--- src/rtl/zigzag_seq.sv ---
// Job sequencer for the zig-zag AGU: walks ntile tiles of pw*pd steps, drives step/clr,
// forms per-tile read addresses and registered accumulator framing strobes.
module zigzag_seq #(
  parameter int unsigned BWADDR = 21,
  parameter int unsigned BWCNT  = 16
) (
  input  logic              clk,
  input  logic              rst_n,
  input  logic              start,
  input  logic              abort,
  input  logic              stall,
  input  logic [3:0]        pw,
  input  logic [3:0]        pd,
  input  logic [BWCNT-1:0]  ntile,
  input  logic [BWADDR-1:0] wbase,
  input  logic [BWADDR-1:0] dbase,
  input  logic [BWADDR-1:0] wstride,
  input  logic [BWADDR-1:0] dstride,
  input  logic              zz_sh,
  input  logic [3:0]        zz_offw,
  input  logic [3:0]        zz_offd,
  output logic              zz_step,
  output logic              zz_clr,
  output logic              busy,
  output logic              done,
  output logic              err,
  output logic [BWADDR-1:0] waddr,
  output logic [BWADDR-1:0] daddr,
  output logic              addr_vld,
  output logic              acc_clr,
  output logic              acc_last,
  output logic              acc_sh
);

  typedef enum logic [1:0] {StIdle, StInit, StRun, StDone} state_e;

  state_e            state_q, state_d;
  logic [7:0]        p_q, p_d;
  logic [7:0]        stepcnt_q, stepcnt_d;
  logic [BWCNT-1:0]  ntile_q, ntile_d;
  logic [BWCNT-1:0]  tile_q, tile_d;
  logic [BWADDR-1:0] wstride_q, wstride_d;
  logic [BWADDR-1:0] dstride_q, dstride_d;
  logic [BWADDR-1:0] tw_q, tw_d;
  logic [BWADDR-1:0] td_q, td_d;
  logic              err_q, err_d;
  logic [BWADDR-1:0] waddr_q, waddr_d;
  logic [BWADDR-1:0] daddr_q, daddr_d;
  logic              addr_vld_q, addr_vld_d;
  logic              acc_clr_q, acc_clr_d;
  logic              acc_last_q, acc_last_d;
  logic              acc_sh_q, acc_sh_d;

  logic last_step, last_tile, bad_job;

  assign last_step = (stepcnt_q == (p_q - 8'd1));
  assign last_tile = (tile_q == (ntile_q - BWCNT'(1)));
  assign bad_job   = (pw == 4'd0) || (pd == 4'd0) || (ntile == '0);

  always_comb begin
    state_d   = state_q;
    p_d       = p_q;
    stepcnt_d = stepcnt_q;
    ntile_d   = ntile_q;
    tile_d    = tile_q;
    wstride_d = wstride_q;
    dstride_d = dstride_q;
    tw_d      = tw_q;
    td_d      = td_q;
    err_d     = err_q;
    zz_step   = 1'b0;
    zz_clr    = 1'b0;
    busy      = 1'b0;
    done      = 1'b0;

    unique case (state_q)
      StIdle: begin
        if (start && !abort) begin
          p_d       = {4'd0, pw} * {4'd0, pd};
          ntile_d   = ntile;
          wstride_d = wstride;
          dstride_d = dstride;
          tw_d      = wbase;
          td_d      = dbase;
          tile_d    = '0;
          stepcnt_d = '0;
          err_d     = bad_job;
          state_d   = bad_job ? StDone : StInit;
        end
      end
      StInit: begin
        busy    = 1'b1;
        zz_clr  = 1'b1;
        state_d = abort ? StIdle : StRun;
      end
      StRun: begin
        busy = 1'b1;
        if (abort) begin
          zz_clr  = 1'b1;
          state_d = StIdle;
        end else if (!stall) begin
          zz_step   = 1'b1;
          stepcnt_d = stepcnt_q + 8'd1;
          if (last_step) begin
            // clr overrides step in the AGU, so the next tile restarts at (0,0) with no bubble
            zz_clr    = 1'b1;
            stepcnt_d = '0;
            tile_d    = tile_q + BWCNT'(1);
            tw_d      = tw_q + wstride_q;
            td_d      = td_q + dstride_q;
            if (last_tile) state_d = StDone;
          end
        end
      end
      StDone: begin
        done    = !abort;
        zz_clr  = abort;
        state_d = StIdle;
      end
      default: state_d = StIdle;
    endcase
  end

  always_comb begin
    addr_vld_d = zz_step;
    acc_clr_d  = zz_step && (stepcnt_q == 8'd0);
    acc_last_d = zz_step && last_step;
    acc_sh_d   = zz_sh && zz_step;
    waddr_d    = zz_step ? tw_q + BWADDR'(zz_offw) : waddr_q;
    daddr_d    = zz_step ? td_q + BWADDR'(zz_offd) : daddr_q;
  end

  always_ff @(posedge clk or negedge rst_n) begin
    if (!rst_n) begin
      state_q    <= StIdle;
      p_q        <= '0;
      stepcnt_q  <= '0;
      ntile_q    <= '0;
      tile_q     <= '0;
      wstride_q  <= '0;
      dstride_q  <= '0;
      tw_q       <= '0;
      td_q       <= '0;
      err_q      <= 1'b0;
      waddr_q    <= '0;
      daddr_q    <= '0;
      addr_vld_q <= 1'b0;
      acc_clr_q  <= 1'b0;
      acc_last_q <= 1'b0;
      acc_sh_q   <= 1'b0;
    end else begin
      state_q    <= state_d;
      p_q        <= p_d;
      stepcnt_q  <= stepcnt_d;
      ntile_q    <= ntile_d;
      tile_q     <= tile_d;
      wstride_q  <= wstride_d;
      dstride_q  <= dstride_d;
      tw_q       <= tw_d;
      td_q       <= td_d;
      err_q      <= err_d;
      waddr_q    <= waddr_d;
      daddr_q    <= daddr_d;
      addr_vld_q <= addr_vld_d;
      acc_clr_q  <= acc_clr_d;
      acc_last_q <= acc_last_d;
      acc_sh_q   <= acc_sh_d;
    end
  end

  assign err      = err_q;
  assign waddr    = waddr_q;
  assign daddr    = daddr_q;
  assign addr_vld = addr_vld_q;
  assign acc_clr  = acc_clr_q;
  assign acc_last = acc_last_q;
  assign acc_sh   = acc_sh_q;

endmodule

--- config.mk ---
export PLATFORM = ihp-sg13g2
export DESIGN_NAME = zigzag_seq
export DESIGN_NICKNAME = d
export VERILOG_FILES = /design/src/rtl/zigzag_seq.sv
export SDC_FILE = /design/constraint.sdc
export NUM_CORES = 1
export LEC_CHECK = 0
export BUFFER_PORTS_ARGS = -buffer_cell sg13g2_buf_2
export CORE_AREA = 18 18 238 241
export DETAILED_ROUTE_END_ITERATION = 16
export DIE_AREA = 0 0 256 259
export HOLD_SLACK_MARGIN = 0.03
export PLACE_DENSITY_LB_ADDON = 0.05
export SLEW_MARGIN = 25
export SYNTH_ARGS = -nofsm -noshare
export SYNTH_HDL_FRONTEND = slang
export SYNTH_SLANG_ARGS = --single-unit
--- constraint.sdc ---
create_clock -name clk -period 2.56 [get_ports clk]
set_input_delay 0 -clock clk [delete_from_list [all_inputs] [get_ports clk]]
set_output_delay 0 -clock clk [all_outputs]
set_load 0.1 [all_outputs]
# Word level (Yosys, flattened, before mapping)
# Index checks and enable logic that the tools add are counted.
totals:
  ff_bits: 181
  latchBits: 0
  romBits: 0
  word_cells: 92
  ramBits: 0
  in_bits: 122
  out_inout_bits: 51
  mem_count: 0
classes:
  reduce_logical: 18
  n_mux: 37
  n_mul: 1
  order_cmp: 0
  shift: 0
  bitwise: 0
  n_div: 0
  n_eq_ne: 12
  addsub: 8
op_table:
  columns: ["op", "n"]
  rows:
  - ["21-bit 2-to-1 mux", 8]
  - ["21-bit one-hot mux with 2 select lines", 2]
  - ["16-bit 2-to-1 mux", 4]
  - ["21-bit adder", 2]
  - ["21-bit by 4-bit adder with 21-bit output", 2]
  - ["8-bit 2-to-1 mux", 4]
  - ["16-bit one-hot mux with 2 select lines", 1]
  - ["16-bit by 1-bit adder with 16-bit output, second input constant", 1]
  - ["16-bit equality test", 1]
  - ["16-bit zero test", 1]
  - ["8-bit one-hot mux with 2 select lines", 1]
  - ["16-bit by 1-bit subtractor with 16-bit output, second input constant", 1]
  - ["2-bit 2-to-1 mux", 7]
  - ["3-bit inequality test, second input constant", 3]
  - ["8-bit by 1-bit adder with 8-bit output, second input constant", 1]
  - ["8-bit equality test", 1]
  - ["4-bit zero test", 2]
  - ["8-bit zero test", 1]
  - ["4-bit by 4-bit multiplier with 8-bit output", 1]
  - ["1-bit 2-to-1 mux", 8]
  - ["2-bit inequality test, second input constant", 4]
  - ["2-bit one-hot mux with 4 select lines", 1]
  - ["4-bit AND reduction", 2]
  - ["8-bit by 1-bit subtractor with 8-bit output, second input constant", 1]
  - ["other kinds (11)", 16]

# Logic depth before layout (Yosys ltp)
# Gate-level depths: netlist of run 1.
depth:
  word_depth: 7
  ltp_mapped: 15
  mapped_depth_nobuf: 11

# Worst setup path before layout of run 1
# Ideal clock, no wire load.
synth_path:
  kind: "register to register"
  startpoint: "reg td_q[7]"
  endpoint: "reg td_q[19]"
  n_path_buf: 2
  stages_incl_launch_ff: 14
  synth_period_minus_slack_ns: 1.893
  slack_ns: 0.667
  setup_time_ns: 0.127
  arrival_ns: 1.766
  required_ns: 2.433
  cell_sequence: "dfrbpq_1 > buf_16 > a22oi_1 > and2_1 > a221oi_1 > nand3_1 > buf_4 > nand4_1 > and4_1 > a221oi_1 > nor4_2 > xor2_1 > a21o_2 > a22oi_1"
synth_between:
  elab_chain_len: 5
synth_lines:
  columns: ["item", "line_no", "source"]
  rows:
  - ["start, declared", "45", "logic [BWADDR-1:0] td_q, td_d;"]
  - ["start signal, assigned", "160", "td_q <= td_d;"]
  - ["21-bit adder", "110", "td_d = td_q + dstride_q;"]
  - ["21-bit 2-to-1 mux", "104", "if (last_step) begin"]
  - ["21-bit 2-to-1 mux", "101", "end else if (!stall) begin"]
  - ["21-bit 2-to-1 mux", "98", "if (abort) begin"]
  - ["21-bit one-hot mux with 2 select lines", "76", "unique case (state_q)"]
# Every way passes these cells. The select of a mux whose other input is x is not followed.
# A chain may end at the register's enable or synchronous reset.

# Final worst setup path of run 1
layout_path:
  startpoint: "reg td_q[6]"
  endpoint: "reg td_q[19]"
# Same word-level chain as after synthesis.

==> results, run 1 <==
- The portion of netlist area occupied by mux cells is 6.174%.
- By area the synthesized netlist is led by sg13g2_dfrbpq_1 41%, sg13g2_o21ai_1 8.1%, sg13g2_mux2_1 6.2%.
- The first global-routing pass estimated 71350 µm of wire.
- The number of antenna violations at the first check in global routing is 0.
- The cell area that synthesis handed to floorplanning was around 0.021 mm².
- The number of placed instances with taps included is 1580.
- The remaining antenna violation count after routing is 0.
- The synthesized-area fraction occupied by xor and xnor cells is about 7.6%.
- The power per standard cell area is 475.2 mW/mm².
- The sequential cell area fraction in the yosys report is 41.33%.
- The worst hold margin is a little over 70 ps.
- The worst-case IR drop observed on VDD is 8.171 mV.
- The final RePlAce weighted congestion is between 0.5 and 0.6.
- The buffer type at the clock tree root is sg13g2_buf_8.
- Setup violations remaining at the end of the flow were counted as 0.
- Global routing consumed, over all layers together, 9.075% of the routing resources.
- The area share of the largest cell type after synthesis is 41.33%.
- In this run the core area contains 58 standard-cell rows.
- The worst hold path startpoint is abort.
- For hold timing, the worst endpoint is err.
- The synthesized netlist net count is 1546.
- The highest net fanout along the worst path is 7.
- Cells with a size suffix above 1 make up 13.48% of the layout.
- At the end of the flow the core is filled with cells to between 50% and 60%.
- The actual slew at the worst max-slew pin is 348.5 ps.
- Once the floorplan was initialized, standard cells occupied 44.61% of the core.
- The dominant combinational cell family by area after synthesis is simple AND/OR/NAND/NOR gates.
- STA classifies the critical path startpoint as a register.
- Summing over every cut layer, the via total after detailed routing is 10880.
- The average wire per standard cell is 26.12 µm.
- In the routed layout, each cell is associated on average with a via count of 6.162.
- Dividing the synthesized area by the synthesized cell count gives ~15 µm².
- The post-CTS setup repair buffer count is 0.
- In this run the horizontal extent of the chip is 256 µm.
- The layout overhead on the synthesized area is 21.88%.
- The die span in y is 259 µm.
- The post-synthesis simple-gate area fraction is 21.02%.
- The tightest min-delay check is of the in -> reg type.
- The design received a total of 0 well taps at floorplan.
- The run finished, with violations left.
- Counting cells, the worst reg-to-reg path comes to 11.
- The CTS tree is done.
- The pin count of the biggest net entering global routing is 17.
- The region available for standard cell placement spans 0.04809 mm².
- The endpoint identified for the worst register-to-register timing path is td_q[19].
- The cell type with the highest aggregate area in the netlist is sg13g2_dfrbpq_1.
- Headroom to the max-slew limit came out at 86.10%.
- The count of cells resized by post-cts repair is 0.
- The cell depth of the worst hold path is 4.
- The remaining design rule violation count is 0.
- The number of global-route vias before repair is 11020.
- The launching point of the worst reg2reg path is td_q[6].
- The design draws approximately 12 mW.
- The boundary pin count is 173.
- The count of non-filler cells in the finished layout is 1766.
- The wire-length estimate of the detail-placed layout is 35260 µm.
- The worst setup path is captured at a register.
- The most frequently used cell type in the post-synthesis netlist is sg13g2_o21ai_1.
- The die covers 0.06630 mm².
- The number of pins exceeding their max-slew limit in the final report is 0.
- TritonCTS created 49 clock buffers.
- After synthesis, the most frequently instantiated cells are 192 x sg13g2_o21ai_1, 181 x sg13g2_dfrbpq_1, 149 x sg13g2_nand2_1, 95 x sg13g2_nor2_1, 92 x sg13g2_buf_1.
- The number of distinct library cells after synthesis is 37.
- The H-tree depth is 5.
- Synthesis produced between 1000 and 1500 cells.
- The worst endpoint required time is 2800 ps.
- The count of input and output buffers is 172.
- The synthesized-area fraction occupied by ao, oa, aoi and oai cells is 15.79%.
- The critical path arrival is 2550 ps.
- Setup repair after global routing left no endpoint under its margin.
- For this run, the number of Yosys warnings is 1.
- In the detailed route, the total length drawn on Metal3 is 20910 µm.
- The TritonCTS sink count is roughly 180.
- The count of endpoints failing hold in the final timing report is 0.
- The final reports fail on max-fanout violations.
- The highest layer touched by signal routing is Metal5.
- The amount of wire on Metal4 after detailed routing is about 1100 µm.
- The number of max-fanout violations in the final report is 1.
- The total number of nets in the final design is 1879.
- The DRC violation total after the first TritonRoute iteration is about 580.
- The summed negative setup slack over all endpoints is 0 ps.
- For this design the static power due to leakage is 1548 nW.
- Synthesis inferred 181 register bits.
- No sink is reached through more buffers than the 3 on the longest clock path.
- The register-to-register setup slack is 260 ps.
- The wire length on Metal2 is roughly 24000 µm.
- The most used flip-flop cell after synthesis is sg13g2_dfrbpq_1.
- The cell area after layout is 0.02615 mm².
- Clock-pin slew was measured on the worst setup and hold paths at approximately 30 ps.
- Before CTS, the worst setup slack after placement is 331.5 ps.
- In the finished design, the share of the clock period the worst path needs comes to ~90%.
- The worst path in the final design needs a cycle of about 2300 ps, including I/O delays and setup.
- The routed wire length is 46130 µm.
- The smallest setup slack after layout is around 260 ps.
- The critical path is of the reg -> reg type.
- The count of max-cap constraint violations is 0.
- For this design, the CTS-stage hold fixing added around 130 buffers.
- The remaining global-route overflow is 0.
- The maximum operating frequency is around 0.43 GHz.
- Summing all placed instances gives a cell area of 0.02253 mm².
- The pre-antenna-repair detailed-routing pass consisted of 5 iterations.
- The repair_antennas step left the layout with diodes totalling 0.
- The later pin in the worst-skew pair is clocked with a latency of between 300 and 400 ps.
- Clock skew on the completed layout was measured at 5.963 ps.
==> critical path, cell delays in order (launching register included) <==
cell,delay (ps)
sg13g2_dfrbpq_1,240
sg13g2_a22oi_1,100
sg13g2_and2_1,120
sg13g2_a221oi_1,280
sg13g2_nand3_1,340
sg13g2_a221oi_1,200
sg13g2_nand3b_1,120
sg13g2_a221oi_1,60
sg13g2_nor4_2,310
sg13g2_xor2_1,150
sg13g2_a21o_2,170
sg13g2_a22oi_1,80
==> kinds of logic (layout without fill, tap and decap cells) <==
family | Yosys count | count (layout)
AO/OA/AOI/OAI | 345 | 345
buffers and inverters | 200 | 542
multiplexers | 73 | 73
flip-flops | 181 | 181
XOR/XNOR | 113 | 113
AND/OR/NAND/NOR | 512 | 512
==> final cells by class <==
cell class,instances,area [µm²]
clock buffers,49,1504
clock inverters,11,59.88
fillers,2696,21950
inverters,61,333.9
multi-input cells,1043,10860
flip-flops and latches,181,8867
repair buffers,421,4520
==> metal layers <==
layer   track usage [%]  vias to the layer above
Metal5                0                        -
Metal2            22.10                     4976
Metal4           0.1590                        2
Metal1                -                     5717
Metal3            14.84                      187
==> how the worst max path moves through the flow <==
stage	from	to
5_1_grt	td_q[7]	td_q[19]
3_5_place_dp	td_q[7]	td_q[19]
2_1_floorplan	td_q[7]	td_q[19]
6_report	td_q[6]	td_q[19]
3_3_place_gp	td_q[0]	daddr[20]
4_1_cts	td_q[7]	td_q[19]
==> sequential cells by signal, summed over array words and instances, names as in the netlist, 8 cells and up <==
| signal | count |
|---|---|
| dstride_q | 21 |
| tile_q | 16 |
| tw_q | 21 |
| stepcnt_q | 8 |
| p_q | 8 |
| daddr | 21 |
| ntile_q | 16 |
| td_q | 21 |
| waddr | 21 |
| wstride_q | 21 |
==> report_power, final <==
part	internal, mW	switching (mW)
logic	1.47	2.66
clock network	1.87	0.946
registers	4.90	0.576
total	8.23	4.19
==> cell usage in the layout, fill, tap and decap left out, types with 2 or more instances in the layout <==
cell type               n
sg13g2_a21o_1          26
sg13g2_a21oi_1         62
sg13g2_a221oi_1        12
sg13g2_a22oi_1         52
sg13g2_and2_1          23
sg13g2_and3_1           8
sg13g2_and4_1           8
sg13g2_buf_1          118
sg13g2_buf_16          16
sg13g2_buf_2          177
sg13g2_buf_8           33
sg13g2_dfrbpq_1       181
sg13g2_dlygate4sd3_1  126
sg13g2_inv_1           71
sg13g2_mux2_1          73
sg13g2_nand2_1        149
sg13g2_nand2b_1        26
sg13g2_nand3_1         70
sg13g2_nand3b_1         8
sg13g2_nand4_1         24
sg13g2_nor2_1          95
sg13g2_nor2b_1         15
sg13g2_nor3_1          32
sg13g2_nor4_1          14
sg13g2_nor4_2           5
sg13g2_o21ai_1        192
sg13g2_or2_1           18
sg13g2_or2_2            2
sg13g2_or3_1            7
sg13g2_or4_1            5
sg13g2_xnor2_1         79
sg13g2_xor2_1          34
No activity file was read; power rests on OpenSTA's default activity.
==> run 2: changes to the inputs <==
==> constraint.sdc (replaced) <==
create_clock -name clk -period 2.56 [get_ports clk]
set_input_delay 0.128 -clock clk [delete_from_list [all_inputs] [get_ports clk]]
set_output_delay 0.128 -clock clk [all_outputs]
set_load 0.1 [all_outputs]
==> run 2 against run 1 <==
Compared with the run above:
- the run still ends with max-fanout violations unresolved
- first-iteration DRC count rose by 8.1%
- largest cell class unchanged
- non-clock buffer count fell by 19
- cell count is 1.1% lower
- highest routed layer is now Metal4
- worst hold slack got worse by 3.6 ps
- largest power group unchanged
- critical endpoint is now tile_q[3]
- setup slack better by 45 ps
==> results, run 2 (synthesized netlist as in run 1, its figures left out) <==
- The flow ran to the end, but the final reports show violations.
- The final reports fail on max-fanout violations.
- The count of endpoints failing hold in the final timing report is 0.
- The count of cells resized by post-cts repair is 0.
- At the pin with the least slew margin, the transition time is around 320 ps.
- The later pin in the worst-skew pair is clocked with a latency of 370 ps.
- The number of buffers added by the clock tree synthesis step is 49.
- Clock-pin slew was measured on the worst setup and hold paths at 30 ps.
- The remaining design rule violation count is 0.
- Post-CTS timing repair inserted 0 buffers for setup.
- The CTS tree is done.
- In the final layout, the multi-input gates occupy between 0.01 and 0.015 mm².
- The effective utilization at floorplan is 44.61%.
- The number of antenna violations at the first check in global routing is 0.
- Power spread over the standard cell area amounts to about 480 mW/mm².
- The worst setup path startpoint is p_q[1].
- The final critical path takes up a little under 90% of the cycle.
- The layout overhead on the synthesized area is 20.59%.
- The length in cells of the worst reg-to-reg path is 13.
- The die span in y is 259 µm.
- The library cell used most frequently in the layout, excluding fill and tap cells, is sg13g2_o21ai_1.
- After detailed placement, the design holds a cell count of 1581.
- between 150 and 200 I/O pins were placed.
- The total number of nets in the final design is around 1900.
- For this run, the total global-route usage over all layers was measured as 9.070%.
- The layout has about 2700 filler cells.
- The clock period could shrink to 2259 ps.
- The H-tree was split into 5 levels.
- IR analysis of the VDD net gives a maximum drop of 10.19 mV.
- The tool flagged a number of max-cap violations equal to 0.
- The per-cell via count in the routed design is 6.125.
- The final setup violation count is 0.
- The number of tapcells is 0.
- The buffer type at the clock tree root is sg13g2_buf_8.
- The pin count of the biggest net entering global routing is 17.
- Across the routed clock network, the largest skew measured is between 8 and 9 ps.
- The count of non-filler cells in the finished layout is 1747.
- The worst register-to-register path ends at tile_q[3].
- The critical path is of the reg -> reg type.
- The worst register-to-register path has a setup slack of 300 ps.
- The placeable core area is 0.04809 mm².
- Of all nets on the critical path, the largest fanout is 8.
- The utilization of the core after routing is 53.79%.
- The antenna diode count is 0.
- The worst setup path is captured at a register.
- The number of optimization iterations in the first detailed-route pass is 5.
- The die is 256 µm wide.
- The remaining global-route overflow is 0.
- The worst register-to-register path begins at p_q[1].
- In the final layout, the share of cells above drive strength 1 is 13.62%.
- The DRC violation total after the first TritonRoute iteration is between 600 and 700.
- Across the whole layout, storage elements account for just under 0.009 mm².
- The wire length of the first global-routing pass is slightly above 70000 µm.
- The critical path arrival is 2500 ps.
- The final total power is 12.37 mW.
- The average wire per standard cell is about 26 µm.
- The worst hold path belongs to the class in -> reg.
- The number of max-fanout violations in the final report came to 1.
- In this run the deepest clock path goes through 3 buffers.
- The destination of the critical timing path is tile_q[3].
- The congestion estimate from routability-driven global placement came to 0.5309.
- The summed negative setup slack over all endpoints is 0 ps.
- The number of global-route vias before repair is 10910.
- The number of pins exceeding their max-slew limit in the final report came to 0.
- In this run the core area contains 58 standard-cell rows.
- The worst endpoint required time is 2800 ps.
- The via count is between 10000 and 15000.
- Leaving out fill and tap cells, the most frequent cells in the layout are 192 x sg13g2_o21ai_1, 181 x sg13g2_dfrbpq_1, 175 x sg13g2_buf_2.
- The routed wire length is 45990 µm.
- Summed over all cells, the static leakage comes to 1560 nW.
- STA classifies the critical path startpoint as a register.
- Setup repair after global routing left no endpoint under its margin.
- The count of input and output buffers is around 170.
- In this run the remaining antenna-violating nets after routing total 0.
- The TritonCTS sink count is 181.
- Summed over all nets, the half-perimeter wirelength after detailed placement is between 30000 and 40000 µm.
- The worst hold margin is 67.98 ps.
- The maximum operating frequency is about 0.44 GHz.
- The worst max-slew margin expressed relative to the limit is just under 90%.
- The die covers between 0.06 and 0.07 mm².
run 2: cell count changes in the layout (fill, tap and decap cells not counted), sizes merged:
cell         previous run  this run
buf                   344       345
dlygate4sd3           126       106
run 2: metal layers:
metal	routed length (µm)	vias up	part of all wire, %	global-route usage, %
Metal2	24490	4893	53	22.23
Metal4	735	0	1.6	0.05299
Metal5	0	-	0	0
Metal3	20770	136	45	14.80
Metal1	-	5671	-	-
run 2: area by class of cell:
cell class / instances / share of cell area [%]
multi-input combinational: 1043 / 41.99
sequential: 181 / 34.28
timing repair buffer: 402 / 16.40
clock buffer: 49 / 5.814
inverter: 61 / 1.291
clock inverter: 11 / 0.2314
run 2: repair_timing:
item | in CTS | in global routing
hold buffers | 104 | 2
endpoints found under the hold margin | 104 | 2
endpoints found under the setup margin | 0 | 0
run 2: metrics by stage:
step                area [µm²]  worst slack (ps)
floorplan                21450             667.2
global placement         22570             405.7
detailed placement       22570             345.4
CTS                      25840             294.5
global route             25870             120.0
finish                   25870             301.3
run 2: worst min path at each step:
stage	start	to	depth (start not counted)
2_1_floorplan	zz_sh	acc_sh	1
3_3_place_gp	daddr[2]	daddr[2]	2
3_5_place_dp	daddr[3]	daddr[3]	2
4_1_cts	pw[1]	p_q[1]	4
5_1_grt	zz_offw[3]	waddr[3]	4
6_report	wbase[19]	tw_q[19]	5
run 2: worst max-delay path, stage by stage, from the launching register on:
cell and delay, ps:
sg13g2_dfrbpq_1 230, sg13g2_nor4_2 250, sg13g2_nand2b_1 100, sg13g2_nor2_1 220
sg13g2_xor2_1 170, sg13g2_a21o_1 130, sg13g2_a22oi_1 70, sg13g2_nor4_1 230
sg13g2_o21ai_1 120, sg13g2_buf_1 190, sg13g2_buf_1 160, sg13g2_nor3_1 120
sg13g2_a21oi_1 50, sg13g2_o21ai_1 90
run 2: report_power, final:
part / switching [mW] / internal (mW)
clock: 0.946 / 1.87
sequential: 0.569 / 4.90
combinational: 2.67 / 1.42
total: 4.18 / 8.19
==> run 3: changes to the inputs <==
--- a/config.mk
+++ b/config.mk
@@ -11,6 +11,7 @@
 export DIE_AREA = 0 0 256 259
 export HOLD_SLACK_MARGIN = 0.03
 export PLACE_DENSITY_LB_ADDON = 0.05
+export RECOVER_POWER = 25
 export SLEW_MARGIN = 25
 export SYNTH_ARGS = -nofsm -noshare
 export SYNTH_HDL_FRONTEND = slang
==> run 3 against run 2 <==
Compared with the run above:
- largest cell class unchanged
- via count about the same
- design area about the same
- largest power group unchanged
- the flow still finishes with violations (max-fanout violations)
- highest routed layer unchanged
- register-to-register slack about the same
- critical endpoint unchanged
- critical path type unchanged
==> results, run 3 (synthesized netlist as in run 1, its figures left out) <==
- The average wire per standard cell is about 26 µm.
- The smallest setup slack after layout is 301.3 ps.
- The combinational power share is 33.1%.
- Together, buffers and inverters on the worst path number 2.
- The initial utilization of the core area, before any placement, comes to 44.61%.
- The cell depth of the worst hold path is 5.
- Leaving out fill and tap cells, the most frequent cell in the layout is sg13g2_o21ai_1.
- The number of max-fanout violations in the final report is 1.
- The CTS tree is done.
- Before CTS, the worst setup slack after placement is 345.4 ps.
- The number of pins exceeding their max-slew limit in the final report came to 0.
- The buffer type at the clock tree root is sg13g2_buf_8.
- From synthesis to final layout, the design area changed by 20.58%.
- The time the final worst path needs with I/O delays and setup is 2259 ps.
- The count of cells resized by post-cts repair is 0.
- The H-tree was split into 5 levels.
- Leaving out fill and tap cells, the most frequent cells in the layout are 192 x sg13g2_o21ai_1, 181 x sg13g2_dfrbpq_1, 174 x sg13g2_buf_2.
- The largest stage delay on the critical path is approximately 250 ps.
- The row count is 58.
- The destination of the critical timing path is tile_q[3].
- The finished layout holds 1747 standard cells, fillers aside.
- In this run the critical register-to-register path is captured at tile_q[3].
- The share of total power consumed by net switching is 33.80%.
- The number of tapcells is 0.
- Setup repair after global routing left no endpoint under its margin.
- Detailed routing placed a total of 735 µm of wire on Metal4.
- The actual slew at the worst max-slew pin is between 300 and 400 ps.
- The length of routed Metal3 wiring is 20760 µm.
- Setup violations remaining at the end of the flow were counted as 0.
- The clock network is responsible for about 23% of the overall power.
- Headroom to the max-slew limit came out at 86.47%.
- The congestion estimate from routability-driven global placement came to 0.5309.
- In this run, the number of DRC markers left after iteration 0 of detailed routing was 622.
- The endpoint class of the critical path is a register.
- The leakage power total is 1560 nW.
- The final layout contains routed wiring with a total length of 45980 µm.
- The number of placed instances with taps included is 1581.
- The die is 256 µm wide.
- The critical path arrival is 2500 ps.
- The path category of the worst min-delay check is in -> reg.
- The worst setup path startpoint is p_q[1].
- The highest net fanout along the worst path is 8.
- The net switching power of the design is between 4 and 5 mW.
- The critical path startpoint category is a register.
- The setup path with the least slack is of type reg -> reg.
- After clock tree synthesis, the setup repair step added 0 buffers.
- Overall power consumption after layout is estimated at 12.37 mW.
- The remaining global-route overflow is 0.
- The remaining design rule violation count is 0.
- On the final layout, the worst hold slack is approximately 70 ps.
- The critical path goes through nor4_2 -> nand2b_1 -> nor2_1 -> xor2_1 -> a21o_1 -> a22oi_1 -> nor4_1 -> o21ai_1 -> buf_1 -> buf_1 -> nor3_1 -> a21oi_1 -> o21ai_1.
- The period utilization is 88.23%.
- Between clock sinks in the finished design, the worst skew comes to 8.035 ps.
- The peak supply drop is 10.19 mV.
- The library cell contributing the largest single delay on the critical path is sg13g2_nor4_2.
- The count of max-cap constraint violations is 0.
- The count of input and output buffers is about 170.
- Counting cells, the worst reg-to-reg path comes to 13.
- The number of optimization iterations in the first detailed-route pass is 5.
- The maximum clock path buffer count is 3.
- Across every metal layer, demand over resource in global routing totals under 10%.
- The sequential share of power is between 40% and 50%.
- The count of nets left with antenna violations once routing finished came out at 0.
- The insertion delay of the later-clocked pin in the worst-skew pair is 370 ps.
- The TritonCTS sink count is around 180.
- Summed over all failing endpoints, the final setup total negative slack is 0 ps.
- In this run the most critical hold path is launched from wbase[19].
- The number of antenna diodes in the final layout is 0.
- In this run, CTS created clock tree buffers numbering 49.
- For this run, the post-layout net count is 1860.
- During I/O placement, the number of pins put on the boundary was 173.
- Grouping stages by cell kind, the critical path spends the most delay in simple AND/OR/NAND/NOR gates.
- The wire length on Metal2 is 24480 µm.
- The register-to-register setup slack is between 300 and 400 ps.
- The placeable core area is 0.04809 mm².
- The per-cell via count in the routed design is 6.124.
- For the worst setup path, the data required time is between 2000 and 3000 ps.
- Dividing total power by cell area gives a power density of 478.4 mW/mm².
- The full die area is 0.06630 mm².
- Entering global routing, the biggest net connects 17 pins.
- The flow ran to the end, but the final reports show violations.
- The clock transition at the registers of the reported paths is 30 ps.
- From bottom edge to top edge, the die measures about 260 µm.
- Counting buffers and inverters, the worst setup path is 13 cells deep.
- The HPWL after detailed placement is 35300 µm.
- The share of layout cells above drive strength 1 is 13.57%.
- The final reports fail on max-fanout violations.
- Static timing analysis puts the maximum clock frequency at 0.4427 GHz.
- Cell internal power was estimated by the tool at 8.191 mW.
- The via count is roughly 11000.
- The wire length of the first global-routing pass is between 70000 and 80000 µm.
- The number of antenna violations at the first check in global routing is 0.
- The launching point of the worst reg2reg path is p_q[1].
- The hold buffer count at CTS is 104.
- The number of global-route vias before repair is 10910.
- The count of endpoints failing hold in the final timing report is 0.
==> run 3: changes by cell type in the layout (fill, tap and decap cells not counted) <==
cell	delta
sg13g2_buf_1	+1
sg13g2_buf_2	-1
==> run 3: metal layers <==
| layer | vias up | GRT usage (%) | part of all wire (%) |
|---|---|---|---|
| Metal1 | 5671 | - | - |
| Metal2 | 4892 | 22.23 | 53 |
| Metal3 | 136 | 14.80 | 45 |
| Metal4 | 0 | 0.05299 | 1.6 |
| Metal5 | - | 0 | 0 |
==> run 3: worst min-delay path by stage <==
stage	end	slack, ps
after floorplan	acc_sh	210
after global placement	daddr[2]	270
after detailed placement	daddr[3]	270
after CTS	p_q[1]	30
after global routing	waddr[3]	30
final	tw_q[19]	70
==> run 3: area by class of cell <==
cell class                      instances  area, µm²
Clock buffer                           49       1504
Clock inverter                         11      59.88
Fill cell                            2700      22220
Inverter                               61      333.9
Multi-Input combinational cell       1043      10860
Sequential cell                       181       8867
Timing Repair Buffer                  402       4240
==> run 3: stage by stage <==
| stage | util, % | cell area, µm² |
|---|---|---|
| final | 53.79 | 25870 |
| after global routing | 53.79 | 25870 |
| after CTS | 53.72 | 25840 |
| after detailed placement | 46.94 | 22570 |
| after global placement | 46.94 | 22570 |
| after floorplan | - | 21450 |
==> run 3: power by group through the flow <==
| stage | clock network (mW) | registers (mW) | logic, mW |
|---|---|---|---|
| 6_report | 2.81 | 5.47 | 4.09 |
| 5_1_grt | 2.99 | 5.57 | 4.45 |
| 3_5_place_dp | 0 | 5.50 | 3.98 |
| 2_1_floorplan | 0 | 6.23 | 2.52 |
| 3_3_place_gp | 0 | 5.49 | 3.95 |
| 4_1_cts | 2.87 | 5.48 | 4.09 |
==> run 3: worst reg2reg max path: cells and delay by family (launching register included) <==
family	cells	stage delay, ps
flops	1	230
xor+xnor	1	170
simple gates	5	920
compound gates	5	460
buf+inv	2	360
